**src/rtl/legv8_decode_execute.sv**
```systemverilog
// LEGv8 core slice: main-control decode (ID), ID/EX control register, ALU-control decode and 64-bit ALU (EX).
// Optional feature macro LEGV8_EOR_EN: adds EOR (11001010000) as an R-type op computing A^B (ALU code 0011).
module legv8_decode_execute #(
   parameter int XLEN  = 64,
   parameter int OPC_W = 11
) (
   input  logic             clock,
   input  logic             reset_n,
   input  logic [OPC_W-1:0] id_opcode,
   input  logic             id_stall,
   input  logic [XLEN-1:0]  ex_a,
   input  logic [XLEN-1:0]  ex_b,
   output logic             id_reg2loc,
   output logic             id_alusrc,
   output logic             id_stop_fetch,
   output logic             ex_alusrc,
   output logic             ex_branch_z,
   output logic             ex_branch_nz,
   output logic             ex_uncond,
   output logic             ex_mem_read,
   output logic             ex_mem_write,
   output logic             ex_reg_write,
   output logic             ex_mem2reg,
   output logic [1:0]       ex_aluop,
   output logic [OPC_W-1:0] ex_opcode,
   output logic [3:0]       alu_ctrl,
   output logic [XLEN-1:0]  alu_result,
   output logic             alu_zero
);

   localparam logic [OPC_W-1:0] OP_HALT = 11'b11111111111;
   localparam logic [OPC_W-1:0] OP_LDUR = 11'b11111000010;
   localparam logic [OPC_W-1:0] OP_STUR = 11'b11111000000;
   localparam logic [OPC_W-1:0] OP_ADD  = 11'b10001011000;
   localparam logic [OPC_W-1:0] OP_SUB  = 11'b11001011000;
   localparam logic [OPC_W-1:0] OP_AND  = 11'b10001010000;
   localparam logic [OPC_W-1:0] OP_ORR  = 11'b10101010000;
   localparam logic [OPC_W-1:0] OP_EOR  = 11'b11001010000;

   // Control word order: {alusrc, bz, bnz, ub, memrd, memwr, regwr, mem2reg, aluop[1:0]}
   logic [9:0] id_ctl;
   logic [9:0] ctl_d, ctl_q;
   logic [OPC_W-1:0] opc_d, opc_q;

   always_comb begin
      id_ctl        = '0;
      id_reg2loc    = 1'b0;
      id_stop_fetch = 1'b0;
      if (id_opcode == OP_HALT) begin
         id_stop_fetch = 1'b1;
      end else if (id_opcode == OP_LDUR) begin
         id_ctl = 10'b1000101100;
      end else if (id_opcode == OP_STUR) begin
         id_ctl     = 10'b1000010000;
         id_reg2loc = 1'b1;
      end else if (id_opcode == OP_ADD || id_opcode == OP_SUB ||
                   id_opcode == OP_AND || id_opcode == OP_ORR) begin
         id_ctl = 10'b0000001010;
`ifdef LEGV8_EOR_EN
      end else if (id_opcode == OP_EOR) begin
         id_ctl = 10'b0000001010;
`endif
      end else if (id_opcode[10:1] == 10'b1001000100) begin
         id_ctl = 10'b1000001010;
      end else if (id_opcode[10:3] == 8'b10110100) begin
         id_ctl     = 10'b0100000001;
         id_reg2loc = 1'b1;
      end else if (id_opcode[10:3] == 8'b10110101) begin
         id_ctl     = 10'b0010000001;
         id_reg2loc = 1'b1;
      end else if (id_opcode[10:5] == 6'b000101) begin
         id_ctl = 10'b0001000000;
      end
   end

   assign id_alusrc = id_ctl[9];

   // A stall turns the EX stage into a bubble: no controls, zero opcode.
   assign ctl_d = id_stall ? '0 : id_ctl;
   assign opc_d = id_stall ? '0 : id_opcode;

   always_ff @(posedge clock or negedge reset_n) begin
      if (!reset_n) begin
         ctl_q <= '0;
         opc_q <= '0;
      end else begin
         ctl_q <= ctl_d;
         opc_q <= opc_d;
      end
   end

   assign {ex_alusrc, ex_branch_z, ex_branch_nz, ex_uncond, ex_mem_read,
           ex_mem_write, ex_reg_write, ex_mem2reg, ex_aluop} = ctl_q;
   assign ex_opcode = opc_q;

   always_comb begin
      alu_ctrl = 4'b0010;
      case (ex_aluop)
         2'b01: alu_ctrl = 4'b0111;
         2'b10: begin
            if (ex_opcode == OP_SUB)      alu_ctrl = 4'b0110;
            else if (ex_opcode == OP_AND) alu_ctrl = 4'b0000;
            else if (ex_opcode == OP_ORR) alu_ctrl = 4'b0001;
`ifdef LEGV8_EOR_EN
            else if (ex_opcode == OP_EOR) alu_ctrl = 4'b0011;
`endif
            else                          alu_ctrl = 4'b0010;
         end
         default: alu_ctrl = 4'b0010;
      endcase
   end

   always_comb begin
      alu_result = '0;
      case (alu_ctrl)
         4'b0000: alu_result = ex_a & ex_b;
         4'b0001: alu_result = ex_a | ex_b;
         4'b0010: alu_result = ex_a + ex_b;
`ifdef LEGV8_EOR_EN
         4'b0011: alu_result = ex_a ^ ex_b;
`endif
         4'b0110: alu_result = ex_a - ex_b;
         4'b0111: alu_result = ex_b;
         4'b1100: alu_result = ~(ex_a | ex_b);
         default: alu_result = '0;
      endcase
   end

   assign alu_zero = (alu_result == '0);

endmodule

```
**config.mk**
```make
export PLATFORM = asap7
export DESIGN_NAME = legv8_decode_execute
export DESIGN_NICKNAME = d
export VERILOG_FILES = /design/src/rtl/legv8_decode_execute.sv
export SDC_FILE = /design/constraint.sdc
export NUM_CORES = 1
export LEC_CHECK = 0
export BUFFER_PORTS_ARGS = -buffer_cell BUFx2_ASAP7_75t_R
export CORE_AREA = 1.2 1.2 21.2 21.4
export CORNER = WC
export CTS_CLUSTER_SIZE = 12
export DETAILED_ROUTE_END_ITERATION = 7
export DIE_AREA = 0 0 22.4 22.6
export GPL_ROUTABILITY_DRIVEN = 0
export GPL_TIMING_DRIVEN = 1
export PLACE_DENSITY = 0.66
export SLEW_MARGIN = 40
export SYNTH_ARGS = -nofsm -noshare
export SYNTH_HDL_FRONTEND = slang
export SYNTH_SLANG_ARGS = --single-unit
```
**constraint.sdc**
```tcl
# times in ps, capacitances in fF
create_clock -name clock -period 1685 [get_ports clock]
set_clock_uncertainty 10 [all_clocks]
set_input_delay 337 -clock clock [delete_from_list [all_inputs] [get_ports clock]]
set_output_delay 337 -clock clock [all_outputs]
set_load 0.5 [all_outputs]
```
==> results of run 1 <==
metrics by stage:
step                      setup TNS, ps  hold WS [ps]  std cells
after floorplan                       0           299       1627
after global placement            -24.2           354       1983
after detailed placement          -21.4           355       1987
after CTS                             0           269       1990
after global routing              -9.92           269       2024
final                                 0           267       2024
sequential cells by signal, summed over array words and instances, names as in the netlist:
name	flops
ctl_q	9
ex_opcode	11
final timing paths:
check	start	to	slack, ps	depth (start not counted)
max	ex_b[18]	alu_zero	9	20
min	reset_n	ex_opcode[8]$_DFF_PN0_	267	1
max in group asynchronous	reset_n	ctl_q[4]$_DFF_PN0_	1362	1
min in group clock	id_opcode[7]	ex_opcode[7]$_DFF_PN0_	283	2
power by group through the flow:
stage	clock network, mW	registers (mW)	logic, mW
global route	0.00593	0.00757	0.117
global placement	0	0.00773	0.110
finish	0.00546	0.00755	0.113
detailed placement	0	0.00774	0.110
CTS	0.00559	0.00755	0.110
floorplan	0	0.00767	0.0830
layer usage:
metal / track usage / vias up / part of all wire
M7: 0 / - / 0
M6: 0 / 0 / 0.0013
M5: 0.0273 / 4 / 0.036
M4: 0.0438 / 227 / 0.16
M3: 0.267 / 1682 / 0.46
M2: 0.319 / 9653 / 0.34
M1: - / 6521 / -
cell type report:
cell class              count  area, um^2
fillers                  2214         195
tie cells                  21       0.919
inverters                 109        4.83
well taps                 148        4.32
multi-input cells        1340         155
repair buffers            383        30.1
flip-flops and latches     20        7.58
clock buffers               3       0.306
layout by cell type, fill, tap and decap left out, drive strengths merged, types with 2 or more instances in the layout:
cell and instances:
OR3 66, INV 109, AND5 7, OR4 77, AO32 66, XOR2 63
OA33 2, OA211 36, BUF 386, AOI21 19, NAND2 49, AND2 137
MAJ 112, OA22 2, OR2 56, AND3 62, DFFASRHQN 20, NOR2 61
OAI21 12, AOI22 11, XNOR2 86, AND4 57, AO21 162, OAI22 2
TIEHI 20, AO22 9, AO221 34, AO31 20, AOI211 6, NOR3 15
AO211 10, AOI221 9, NAND3 6, OA31 22, OR5 27, OA21 34
timing repair:
item	4_1_cts	5_1_grt
gates cloned	0	1
endpoints found under the setup margin	1	1
gates resized for setup	5	17
setup buffers	0	23
pin swaps	4	43
logic make-up after synthesis:
kind of cell    after synthesis  synth area share
buf+inv                     246            0.0859
fa+ha+maj                   113            0.0839
simple gates                620             0.332
xor+xnor                    149             0.135
other cells                   2          0.000493
compound gates              458             0.320
flops                        20            0.0427
==> impl_metrics.prom, run 1 <==
# TYPE chip_impl_metric gauge
chip_impl_metric{name="power_leakage",unit="nW"} 2310
chip_impl_metric{name="input_output_buffers",unit=""} 233
chip_impl_metric{name="synthesis.instances",unit=""} 1608
chip_impl_metric{name="floorplan.io_pins",unit=""} 235
chip_impl_metric{name="postSynthRegisterBits",unit=""} 20
chip_impl_metric{name="drt.antenna.violating_nets",unit=""} 0
chip_impl_metric{name="m3_wirelength",unit="um"} 2790
chip_impl_metric{name="remaining_drc_errors",unit=""} 0
chip_impl_metric{name="vias_per_cell",unit=""} 8.94
chip_impl_metric{name="cts_max_level",unit=""} 1
chip_impl_metric{name="dpl_worst_slack",unit="ps"} -21.4
chip_impl_info{name="cts_tree",value="done"} 1
chip_impl_metric{name="totalWireLength",unit="um"} 6070
chip_impl_info{name="synth_top_area_cell",value="MAJx2_ASAP7_75t_R"} 1
chip_impl_metric{name="netlist-cell-type-count",unit=""} 46
chip_impl_metric{name="cp_num_buf_inv",unit=""} 4
chip_impl_metric{name="synthToLayoutAreaGrowth",unit="%"} 14.4
chip_impl_info{name="kind_of_capture_point_of_the_worst_setup_path",value="output pin"} 1
chip_impl_info{name="synth_ff_type",value="DFFASRHQNx1_ASAP7_75t_R"} 1
chip_impl_metric{name="postSynthAreaPerCell",unit="um^2"} 0.110
chip_impl_metric{name="grt_first_pass_wirelength",unit="um"} 8790
chip_impl_info{name="synth_area_leaders",value="MAJx2_ASAP7_75t_R 8.3%, AO21x1_ASAP7_75t_R 8.0%, XNOR2x2_ASAP7_75t_R 7.6%, AND2x2_ASAP7_75t_R 6.8%, XOR2x2_ASAP7_75t_R 5.7%"} 1
chip_impl_metric{name="final_critical_path_setup_slack",unit="ps"} 9.06
chip_impl_info{name="critical-path-top-delay-family",value="simple AND/OR/NAND/NOR gates"} 1
chip_impl_metric{name="power.sequential.fraction",unit=""} 0.060
chip_impl_metric{name="detailedRoute.firstIterationViolations",unit=""} 503
chip_impl_info{name="timing.critical_path.from_type",value="input pin"} 1
chip_impl_metric{name="synth_async_sr_flop_share",unit=""} 1.00
chip_impl_metric{name="clk_pin_slew",unit="ps"} 30
chip_impl_metric{name="std_cell_rows",unit=""} 74
chip_impl_metric{name="period_minus_slack",unit="ps"} 1676
chip_impl_metric{name="fp.dieArea",unit="um^2"} 506
chip_impl_metric{name="yosysTopAreaCellShare",unit=""} 0.0828
chip_impl_metric{name="clock_power_share",unit=""} 0.043
chip_impl_metric{name="route.detailed.wl_per_inst",unit="um"} 3.00
chip_impl_metric{name="internal_power",unit="uW"} 67.9
chip_impl_metric{name="groute.usage.overall",unit=""} 0.136
chip_impl_metric{name="grt_start_max_net_pins",unit=""} 75
chip_impl_metric{name="worst_slew_pin_slew",unit="ps"} 186
chip_impl_metric{name="worst-path-max-fanout",unit=""} 6
chip_impl_metric{name="final_layout_size_suffix_gt1_frac",unit=""} 0.523
chip_impl_metric{name="fin_crit_sh",unit=""} 0.995
chip_impl_metric{name="start_util",unit=""} 0.446
chip_impl_info{name="synth_commonest_cells",value="162 x AO21x1_ASAP7_75t_R, 137 x AND2x2_ASAP7_75t_R, 121 x BUFx2_ASAP7_75t_R"} 1
chip_impl_metric{name="detailedRoute.firstPassIterationCount",unit=""} 5
chip_impl_metric{name="m4RoutedLength",unit="um"} 961
chip_impl_info{name="hold_path_class",value="in -> async"} 1
chip_impl_info{name="timing_worst_setup_path_type",value="in -> out"} 1
chip_impl_info{name="yosysMostFrequentCell",value="AO21x1_ASAP7_75t_R"} 1
chip_impl_metric{name="slew_headroom",unit=""} 0.420
chip_impl_metric{name="antennaDiodeCount",unit=""} 0
chip_impl_metric{name="finalHoldViolCount",unit=""} 0
chip_impl_metric{name="post_detailed_placement_half_perimeter_wirelength",unit="um"} 5030
chip_impl_metric{name="globalRouteOverflowTotal",unit=""} 0
chip_impl_metric{name="wl_m2",unit="um"} 2080
chip_impl_info{name="cp_common_cell",value="OR4x1_ASAP7_75t_R"} 1
chip_impl_metric{name="crit_required",unit="ps"} 1338
chip_impl_metric{name="setup_viol",unit=""} 0
chip_impl_metric{name="critical-path-max-stage-delay",unit="ps"} 79
chip_impl_metric{name="fmax",unit="MHz"} 597
chip_impl_metric{name="detailroute.via_count",unit=""} 18100
chip_impl_metric{name="dieHeight",unit="um"} 22.6
chip_impl_metric{name="power_switching",unit="uW"} 55.6
chip_impl_metric{name="die_width",unit="um"} 22.4
chip_impl_metric{name="worst-endpoint-arrival",unit="ps"} 1329
chip_impl_metric{name="final_cell_area",unit="um^2"} 203
chip_impl_metric{name="final_max_slew_viols",unit=""} 0
chip_impl_metric{name="yosysWarningCount",unit=""} 1
chip_impl_metric{name="syn-cell-area",unit="um^2"} 177
chip_impl_metric{name="clock_path_buffers",unit=""} 2
chip_impl_metric{name="power.switching_fraction",unit=""} 0.442
chip_impl_metric{name="post_dp_cell_area",unit="um^2"} 198
chip_impl_metric{name="p_comb_frac",unit=""} 0.897
chip_impl_metric{name="cts_hold_buf",unit=""} 0
chip_impl_metric{name="postLayoutCoreUtil",unit=""} 0.510
chip_impl_info{name="run_status",value="completed"} 1
chip_impl_info{name="cpMaxStageDelayCell",value="OR5x1_ASAP7_75t_R"} 1
chip_impl_metric{name="vdd_ir_drop_max",unit="uV"} 229
chip_impl_info{name="crit_chain",value="BUFx2 -> OR5x1 -> BUFx2 -> OR4x1 -> OR4x1 -> OA211x2 -> XNOR2x2 -> OR4x1 -> INVx1 -> OA211x2 -> AO211x2 -> AO21x2 -> AO221x1 -> AO221x1 -> XNOR2x2 -> AOI21x1 -> AND5x1 -> AND4x1 -> AND4x2 -> BUFx3"} 1
chip_impl_metric{name="grt_pass1_vias",unit=""} 15700
chip_impl_metric{name="power_density",unit="nW/um^2"} 620
chip_impl_metric{name="max_cap_viol_count",unit=""} 0
chip_impl_metric{name="seq_area_frac_synth",unit=""} 0.0427
chip_impl_metric{name="clock_sinks",unit=""} 20
chip_impl_metric{name="core_area",unit="um^2"} 398
chip_impl_metric{name="nNetsFinal",unit=""} 2021
chip_impl_metric{name="post-layout-total-power",unit="uW"} 126
chip_impl_info{name="clock_tree.root_cell",value="BUFx4_ASAP7_75t_R"} 1
chip_impl_metric{name="cts_inserted_buffers",unit=""} 3
No activity file was read; power rests on OpenSTA's default activity.
==> run 2, diff against run 1 <==
ABC_AREA = 1   (was default)
CORE_AREA = 1.2 1.2 24.4 24.6   (was 1.2 1.2 21.2 21.4)
DIE_AREA = 0 0 25.6 25.8   (was 0 0 22.4 22.6)
PLACE_DENSITY = 0.65   (was 0.66)
==> impl_metrics.prom, run 2 <==
# TYPE chip_impl_metric gauge
chip_impl_info{name="run_status",value="completed"} 1
chip_impl_metric{name="max_cap_viol_count",unit=""} 0
chip_impl_metric{name="clk_pin_slew",unit="ps"} 22
chip_impl_metric{name="synth_compound_area_frac",unit=""} 0.368
chip_impl_metric{name="detailedRoute.firstIterationViolations",unit=""} 259
chip_impl_metric{name="post_synth_and_or_nand_nor_area_fraction",unit=""} 0.453
chip_impl_metric{name="final-instance-count-excl-fill",unit=""} 2839
chip_impl_info{name="hold_path_class",value="in -> async"} 1
chip_impl_metric{name="nNetsFinal",unit=""} 2811
chip_impl_metric{name="worst_slew_pin_slew",unit="ps"} 183
chip_impl_info{name="timing.critical_path.from_type",value="input pin"} 1
chip_impl_info{name="grt_setup_unrepaired",value="false"} 1
chip_impl_metric{name="fmax",unit="MHz"} 612
chip_impl_metric{name="postSynthRegisterBits",unit=""} 20
chip_impl_metric{name="m3_wirelength",unit="um"} 3670
chip_impl_metric{name="period_minus_slack",unit="ps"} 1633
chip_impl_metric{name="synthToLayoutAreaGrowth",unit="%"} 7.88
chip_impl_metric{name="globalRouteOverflowTotal",unit=""} 0
chip_impl_metric{name="clock_power_share",unit=""} 0.071
chip_impl_metric{name="power_density",unit="nW/um^2"} 526
chip_impl_metric{name="crit_required",unit="ps"} 1338
chip_impl_metric{name="core_area",unit="um^2"} 537
chip_impl_metric{name="input_output_buffers",unit=""} 233
chip_impl_metric{name="cts_inserted_buffers",unit=""} 3
chip_impl_metric{name="detailedRoute.firstPassIterationCount",unit=""} 4
chip_impl_metric{name="worst-endpoint-arrival",unit="ps"} 1286
chip_impl_info{name="timing_worst_setup_path_type",value="in -> out"} 1
chip_impl_metric{name="start_util",unit=""} 0.446
chip_impl_metric{name="groute.usage.overall",unit=""} 0.135
chip_impl_metric{name="die_width",unit="um"} 25.6
chip_impl_metric{name="grt_first_pass_wirelength",unit="um"} 11100
chip_impl_metric{name="synthesis.instances",unit=""} 2466
chip_impl_metric{name="vias_per_cell",unit=""} 7.61
chip_impl_metric{name="wl_m2",unit="um"} 2600
chip_impl_metric{name="slew_headroom",unit=""} 0.429
chip_impl_metric{name="power.sequential.fraction",unit=""} 0.057
chip_impl_info{name="synth_top_area_cell",value="AOI21x1_ASAP7_75t_R"} 1
chip_impl_info{name="clock_tree.root_cell",value="BUFx8_ASAP7_75t_R"} 1
chip_impl_metric{name="post_cts.repair.setup_buffers",unit=""} 0
chip_impl_metric{name="final_layout_size_suffix_gt1_frac",unit=""} 0.211
chip_impl_metric{name="cts_max_level",unit=""} 1
chip_impl_metric{name="seq_area_frac_synth",unit=""} 0.0317
chip_impl_info{name="kind_of_capture_point_of_the_worst_setup_path",value="output pin"} 1
chip_impl_metric{name="detailroute.via_count",unit=""} 21600
chip_impl_info{name="cts_tree",value="done"} 1
chip_impl_metric{name="yosysWarningCount",unit=""} 1
chip_impl_metric{name="m4RoutedLength",unit="um"} 973
chip_impl_metric{name="vdd_ir_drop_max",unit="uV"} 315
chip_impl_metric{name="postSynthAreaPerCell",unit="um^2"} 0.0970
chip_impl_metric{name="internal_power",unit="uW"} 55.0
chip_impl_metric{name="post_synthesis_share_of_cell_area_spent_on_xor_and_xnor_gates",unit=""} 0.0309
chip_impl_info{name="layout.cells.most_common_list",value="415 x INVx1_ASAP7_75t_R, 394 x NAND2x1_ASAP7_75t_R, 351 x NOR2x1_ASAP7_75t_R"} 1
chip_impl_metric{name="cts_resized",unit=""} 0
chip_impl_metric{name="fp.dieArea",unit="um^2"} 660
chip_impl_metric{name="yosysTopAreaCellShare",unit=""} 0.159
chip_impl_metric{name="std_cell_rows",unit=""} 86
chip_impl_metric{name="power_leakage",unit="nW"} 2670
chip_impl_metric{name="post_dp_cell_area",unit="um^2"} 257
chip_impl_metric{name="netlist-cell-type-count",unit=""} 40
chip_impl_metric{name="p_comb_frac",unit=""} 0.872
chip_impl_metric{name="syn-cell-area",unit="um^2"} 239
chip_impl_info{name="yosysMostFrequentCell",value="INVx1_ASAP7_75t_R"} 1
chip_impl_metric{name="grt_pass1_vias",unit=""} 19500
chip_impl_metric{name="worst-path-max-fanout",unit=""} 7
chip_impl_metric{name="finalHoldViolCount",unit=""} 0
chip_impl_info{name="synth_ff_type",value="DFFASRHQNx1_ASAP7_75t_R"} 1
chip_impl_metric{name="grt_start_max_net_pins",unit=""} 38
chip_impl_metric{name="clock_sinks",unit=""} 20
chip_impl_metric{name="power.switching_fraction",unit=""} 0.575
chip_impl_metric{name="yosys.area_share.adder",unit=""} 0.00305
chip_impl_metric{name="totalWireLength",unit="um"} 7540
chip_impl_metric{name="synth_async_sr_flop_share",unit=""} 1.00
chip_impl_metric{name="post_detailed_placement_half_perimeter_wirelength",unit="um"} 6840
chip_impl_info{name="synth_comb_area_leader",value="simple AND/OR/NAND/NOR gates"} 1
chip_impl_metric{name="cts_hold_buf",unit=""} 0
chip_impl_metric{name="route.detailed.wl_per_inst",unit="um"} 2.66
chip_impl_metric{name="final_max_slew_viols",unit=""} 0
chip_impl_metric{name="clock_path_buffers",unit=""} 2
chip_impl_metric{name="max_ffs_per_register",unit=""} 11
chip_impl_metric{name="dpl.cell_count",unit=""} 2831
chip_impl_metric{name="remaining_drc_errors",unit=""} 0
chip_impl_metric{name="fin_setup_tns",unit="ps"} 0
chip_impl_metric{name="power_switching",unit="uW"} 78.1
chip_impl_metric{name="drt.antenna.violating_nets",unit=""} 0
chip_impl_metric{name="fin_crit_sh",unit=""} 0.969
chip_impl_metric{name="setup_viol",unit=""} 0
chip_impl_metric{name="post-layout-total-power",unit="uW"} 136
chip_impl_metric{name="dieHeight",unit="um"} 25.8
chip_impl_metric{name="antennaDiodeCount",unit=""} 0
chip_impl_info{name="synth_commonest_cells",value="418 x INVx1_ASAP7_75t_R, 394 x NAND2x1_ASAP7_75t_R, 351 x NOR2x1_ASAP7_75t_R"} 1
chip_impl_metric{name="final_cell_area",unit="um^2"} 258
chip_impl_info{name="synth_area_leaders",value="AOI21x1_ASAP7_75t_R 16%, NAND2x1_ASAP7_75t_R 14%, OAI21x1_ASAP7_75t_R 14%, NOR2x1_ASAP7_75t_R 13%, INVx1_ASAP7_75t_R 7.6%"} 1
chip_impl_info{name="layout_commonest_cell",value="INVx1_ASAP7_75t_R"} 1
chip_impl_metric{name="floorplan.io_pins",unit=""} 235
==> run 2: cell types whose count changed in the layout (fill, tap and decap cells not counted), sizes merged, moves of 60 or more <==
cell / delta
NAND3: +76
BUF: -117
NOR2: +321
NAND2: +384
XNOR2: -78
INV: +327
MAJ: -108
AOI21: +306
OR3: -60
OAI21: +279
OR4: -73
==> run 2: cell type report <==
type,instances,area (um^2)
timing repair buffer,265,20.0
fill,3087,279
sequential,20,7.58
clock buffer,4,0.700
tie,21,0.919
inverter,436,19.5
multi-input combinational,1921,204
tap,172,5.02
==> run 2: routing by layer <==
metal	share of wire	GRT usage
M4	0.13	0.0403
M6	0	0
M5	0.040	0.0307
M3	0.49	0.278
M7	0	0
M2	0.34	0.303
==> run 2: cell families after synthesis <==
kind of cell / count (synthesis)
flip-flops: 20
XOR/XNOR: 46
other: 2
AO/OA/AOI/OAI: 781
AND/OR/NAND/NOR: 1089
buffers and inverters: 523
adder cells (fa/ha/maj): 5
==> run 2: worst max-delay path: stages <==
cell and delay (ps):
BUFx2_ASAP7_75t_R 39, NOR2x2_ASAP7_75t_R 42, NAND2x2_ASAP7_75t_R 46, NOR2x2_ASAP7_75t_R 46, NAND2x2_ASAP7_75t_R 46, BUFx2_ASAP7_75t_R 55
OAI21x1_ASAP7_75t_R 39, XOR2x2_ASAP7_75t_R 67, XOR2x2_ASAP7_75t_R 69, NOR2x2_ASAP7_75t_R 37, NAND2x2_ASAP7_75t_R 35, NOR2x1_ASAP7_75t_R 37
NAND2x1_ASAP7_75t_R 33, NOR2x1_ASAP7_75t_R 27, NOR2x1_ASAP7_75t_R 41, XOR2x2_ASAP7_75t_R 48, AOI21x1_ASAP7_75t_R 22, NAND3x1_ASAP7_75t_R 40
NOR2x1_ASAP7_75t_R 34, NAND2x1_ASAP7_75t_R 29, NOR2x1_ASAP7_75t_R 22, NAND3x1_ASAP7_75t_R 35, NOR2x1_ASAP7_75t_R 21, BUFx2_ASAP7_75t_R 30
==> run 2: per-stage QoR <==
| step | util | setup slack, ps | hold WS, ps |
|---|---|---|---|
| 2_1_floorplan | - | 233 | 299 |
| 5_1_grt | 0.481 | 2.68 | 283 |
| 3_5_place_dp | 0.479 | 42.2 | 356 |
| 6_report | 0.481 | 52.0 | 280 |
| 4_1_cts | 0.480 | 34.9 | 284 |
| 3_3_place_gp | 0.476 | 42.3 | 353 |
==> run 2: worst max path at each step <==
stage | start | endpoint | slack, ps | depth (start not counted)
CTS | ex_opcode[8]$_DFF_PN0_ | alu_zero | 35 | 23
global route | ex_b[2] | alu_zero | 3 | 24
finish | ex_b[0] | alu_zero | 52 | 24
floorplan | ex_b[0] | alu_zero | 233 | 25
global placement | ex_b[2] | alu_zero | 42 | 24
detailed placement | ex_b[0] | alu_zero | 42 | 24
==> run 2: power groups by stage <==
stage	Combinational, mW	Sequential, mW	Clock (mW)
final	0.118	0.00768	0.00968
after global routing	0.124	0.00772	0.0101
after CTS	0.118	0.00780	0.00981
after detailed placement	0.118	0.00796	0
after global placement	0.116	0.00795	0
after floorplan	0.0909	0.00766	0
==> run 3, diff against run 2 <==
GPL_TIMING_DRIVEN = default   (was 1)
clock period = 2060 ps   (was 1685 ps; I/O delays follow)
==> impl_metrics.prom, run 3 (synthesized netlist as in run 2, its figures left out) <==
# TYPE chip_impl_metric gauge
chip_impl_info{name="run_status",value="completed"} 1
chip_impl_info{name="hold_path_class",value="in -> async"} 1
chip_impl_metric{name="layout.filler_cells",unit=""} 3084
chip_impl_metric{name="globalRouteOverflowTotal",unit=""} 0
chip_impl_metric{name="route.detailed.wl_per_inst",unit="um"} 2.66
chip_impl_metric{name="cts_resized",unit=""} 0
chip_impl_metric{name="setup_viol",unit=""} 0
chip_impl_metric{name="final_max_slew_viols",unit=""} 0
chip_impl_metric{name="grt_pass1_vias",unit=""} 19700
chip_impl_info{name="layout_commonest_cell",value="INVx1_ASAP7_75t_R"} 1
chip_impl_metric{name="period_minus_slack",unit="ps"} 1849
chip_impl_metric{name="remaining_drc_errors",unit=""} 0
chip_impl_metric{name="synthToLayoutAreaGrowth",unit="%"} 7.52
chip_impl_info{name="grt_setup_unrepaired",value="false"} 1
chip_impl_metric{name="antennaDiodeCount",unit=""} 0
chip_impl_metric{name="finalHoldViolCount",unit=""} 0
chip_impl_metric{name="drt.antenna.violating_nets",unit=""} 0
chip_impl_metric{name="vdd_ir_drop_max",unit="uV"} 219
chip_impl_metric{name="fin_setup_tns",unit="ps"} 0
chip_impl_info{name="clock_tree.root_cell",value="BUFx8_ASAP7_75t_R"} 1
chip_impl_metric{name="groute.usage.overall",unit=""} 0.134
chip_impl_metric{name="final_layout_size_suffix_gt1_frac",unit=""} 0.208
chip_impl_metric{name="floorplan.io_pins",unit=""} 235
chip_impl_info{name="cp_common_cell",value="NAND2x1_ASAP7_75t_R"} 1
chip_impl_metric{name="fin_crit_sh",unit=""} 0.897
chip_impl_metric{name="grt_first_pass_wirelength",unit="um"} 11000
chip_impl_metric{name="dieHeight",unit="um"} 25.8
chip_impl_metric{name="power_density",unit="nW/um^2"} 427
chip_impl_metric{name="post_detailed_placement_half_perimeter_wirelength",unit="um"} 6820
chip_impl_metric{name="start_util",unit=""} 0.446
chip_impl_metric{name="clk_pin_slew",unit="ps"} 20
chip_impl_info{name="timing.critical_path.from_type",value="input pin"} 1
chip_impl_metric{name="crit_required",unit="ps"} 1638
chip_impl_info{name="cts_tree",value="done"} 1
chip_impl_metric{name="grt_start_max_net_pins",unit=""} 44
chip_impl_metric{name="detailroute.via_count",unit=""} 21600
chip_impl_metric{name="post-layout-total-power",unit="uW"} 110
chip_impl_metric{name="vias_per_cell",unit=""} 7.63
chip_impl_info{name="cpMaxStageDelayCell",value="NAND2x2_ASAP7_75t_R"} 1
chip_impl_metric{name="cts_max_level",unit=""} 1
chip_impl_metric{name="detailedRoute.firstIterationViolations",unit=""} 247
chip_impl_metric{name="std_cell_rows",unit=""} 86
chip_impl_metric{name="cts_hold_buf",unit=""} 0
chip_impl_metric{name="worst-endpoint-arrival",unit="ps"} 1427
chip_impl_metric{name="totalWireLength",unit="um"} 7520
chip_impl_metric{name="fp.dieArea",unit="um^2"} 660
chip_impl_metric{name="clock_sinks",unit=""} 20
chip_impl_metric{name="max_ffs_per_register",unit=""} 11
chip_impl_metric{name="detailedRoute.firstPassIterationCount",unit=""} 4
chip_impl_metric{name="power_leakage",unit="nW"} 2650
chip_impl_metric{name="input_output_buffers",unit=""} 233
chip_impl_info{name="beginning_of_the_critical_path",value="ex_b[0]"} 1
chip_impl_metric{name="core_area",unit="um^2"} 537
chip_impl_info{name="timing_worst_setup_path_type",value="in -> out"} 1
chip_impl_info{name="kind_of_capture_point_of_the_worst_setup_path",value="output pin"} 1
chip_impl_metric{name="regArea",unit="um^2"} 7.58
chip_impl_metric{name="die_width",unit="um"} 25.6
chip_impl_metric{name="multi_input_comb_area",unit="um^2"} 204
chip_impl_metric{name="post_cts.repair.setup_buffers",unit=""} 0
chip_impl_metric{name="critical-path-max-stage-delay",unit="ps"} 61
chip_impl_metric{name="slew_headroom",unit=""} 0.406
chip_impl_info{name="layout.cells.most_common_list",value="415 x INVx1_ASAP7_75t_R, 394 x NAND2x1_ASAP7_75t_R, 351 x NOR2x1_ASAP7_75t_R"} 1
chip_impl_metric{name="nNetsFinal",unit=""} 2802
chip_impl_metric{name="clock_path_buffers",unit=""} 2
chip_impl_metric{name="worst-path-max-fanout",unit=""} 9
chip_impl_metric{name="max_cap_viol_count",unit=""} 0
chip_impl_metric{name="worst_slew_pin_slew",unit="ps"} 190
chip_impl_metric{name="cts_inserted_buffers",unit=""} 3
chip_impl_metric{name="postLayoutCoreUtil",unit=""} 0.479
chip_impl_metric{name="fmax",unit="MHz"} 541
## run 3: changes by cell type in the layout (fill, tap and decap cells not counted)
cell                change
BUFx4f_ASAP7_75t_R      -1
INVx2_ASAP7_75t_R       -2
INVx3_ASAP7_75t_R       +2
BUFx3_ASAP7_75t_R       +2
BUFx5_ASAP7_75t_R       -1
BUFx2_ASAP7_75t_R       -9
BUFx8_ASAP7_75t_R       -1
## run 3: how the worst max path moves through the flow
| stage | endpoint | slack [ps] | cells past startpoint |
|---|---|---|---|
| 4_1_cts | alu_zero | 211 | 29 |
| 6_report | alu_zero | 211 | 29 |
| 3_3_place_gp | alu_zero | 245 | 25 |
| 2_1_floorplan | alu_zero | 458 | 25 |
| 3_5_place_dp | alu_zero | 213 | 29 |
| 5_1_grt | alu_zero | 164 | 29 |
## run 3: report_power, final
part	internal [mW]	total (mW)	switching, mW
logic	0.0338	0.0971	0.0607
registers	0.00592	0.00631	0.000349
clock network	0.00388	0.00641	0.00252
total	0.0436	0.110	0.0636
## run 3: critical path, delay by kind of cell
kind,cells,cell delay (ps)
buf+inv,6,221
compound gates,4,130
simple gates,19,651
## run 3: layout make-up
cell class	instances	share of cell area
Inverter	436	0.0758
Tie cell	21	0.00357
Timing Repair Buffer	256	0.0752
Multi-Input combinational cell	1921	0.794
Clock buffer	3	0.00204
Tap cell	172	0.0195
Sequential cell	20	0.0295
## run 3: per-layer routing
| layer | wire (um) | vias to the layer above | global-route usage |
|---|---|---|---|
| M5 | 326 | 0 | 0.0326 |
| M7 | 0 | - | 0 |
| M4 | 1040 | 209 | 0.0407 |
| M6 | 0 | 0 | 0 |
| M2 | 2540 | 11600 | 0.299 |
| M1 | - | 8217 | - |
| M3 | 3620 | 1582 | 0.276 |
## run 3: metrics by stage
stage | hold WS, ps | cells | worst slack (ps) | cell area, um^2
after floorplan | 374 | 2485 | 458 | 240
after CTS | 357 | 2825 | 211 | 257
after global routing | 360 | 2829 | 164 | 257
after global placement | 428 | 2811 | 245 | 255
final | 356 | 2829 | 211 | 257
after detailed placement | 429 | 2822 | 213 | 256
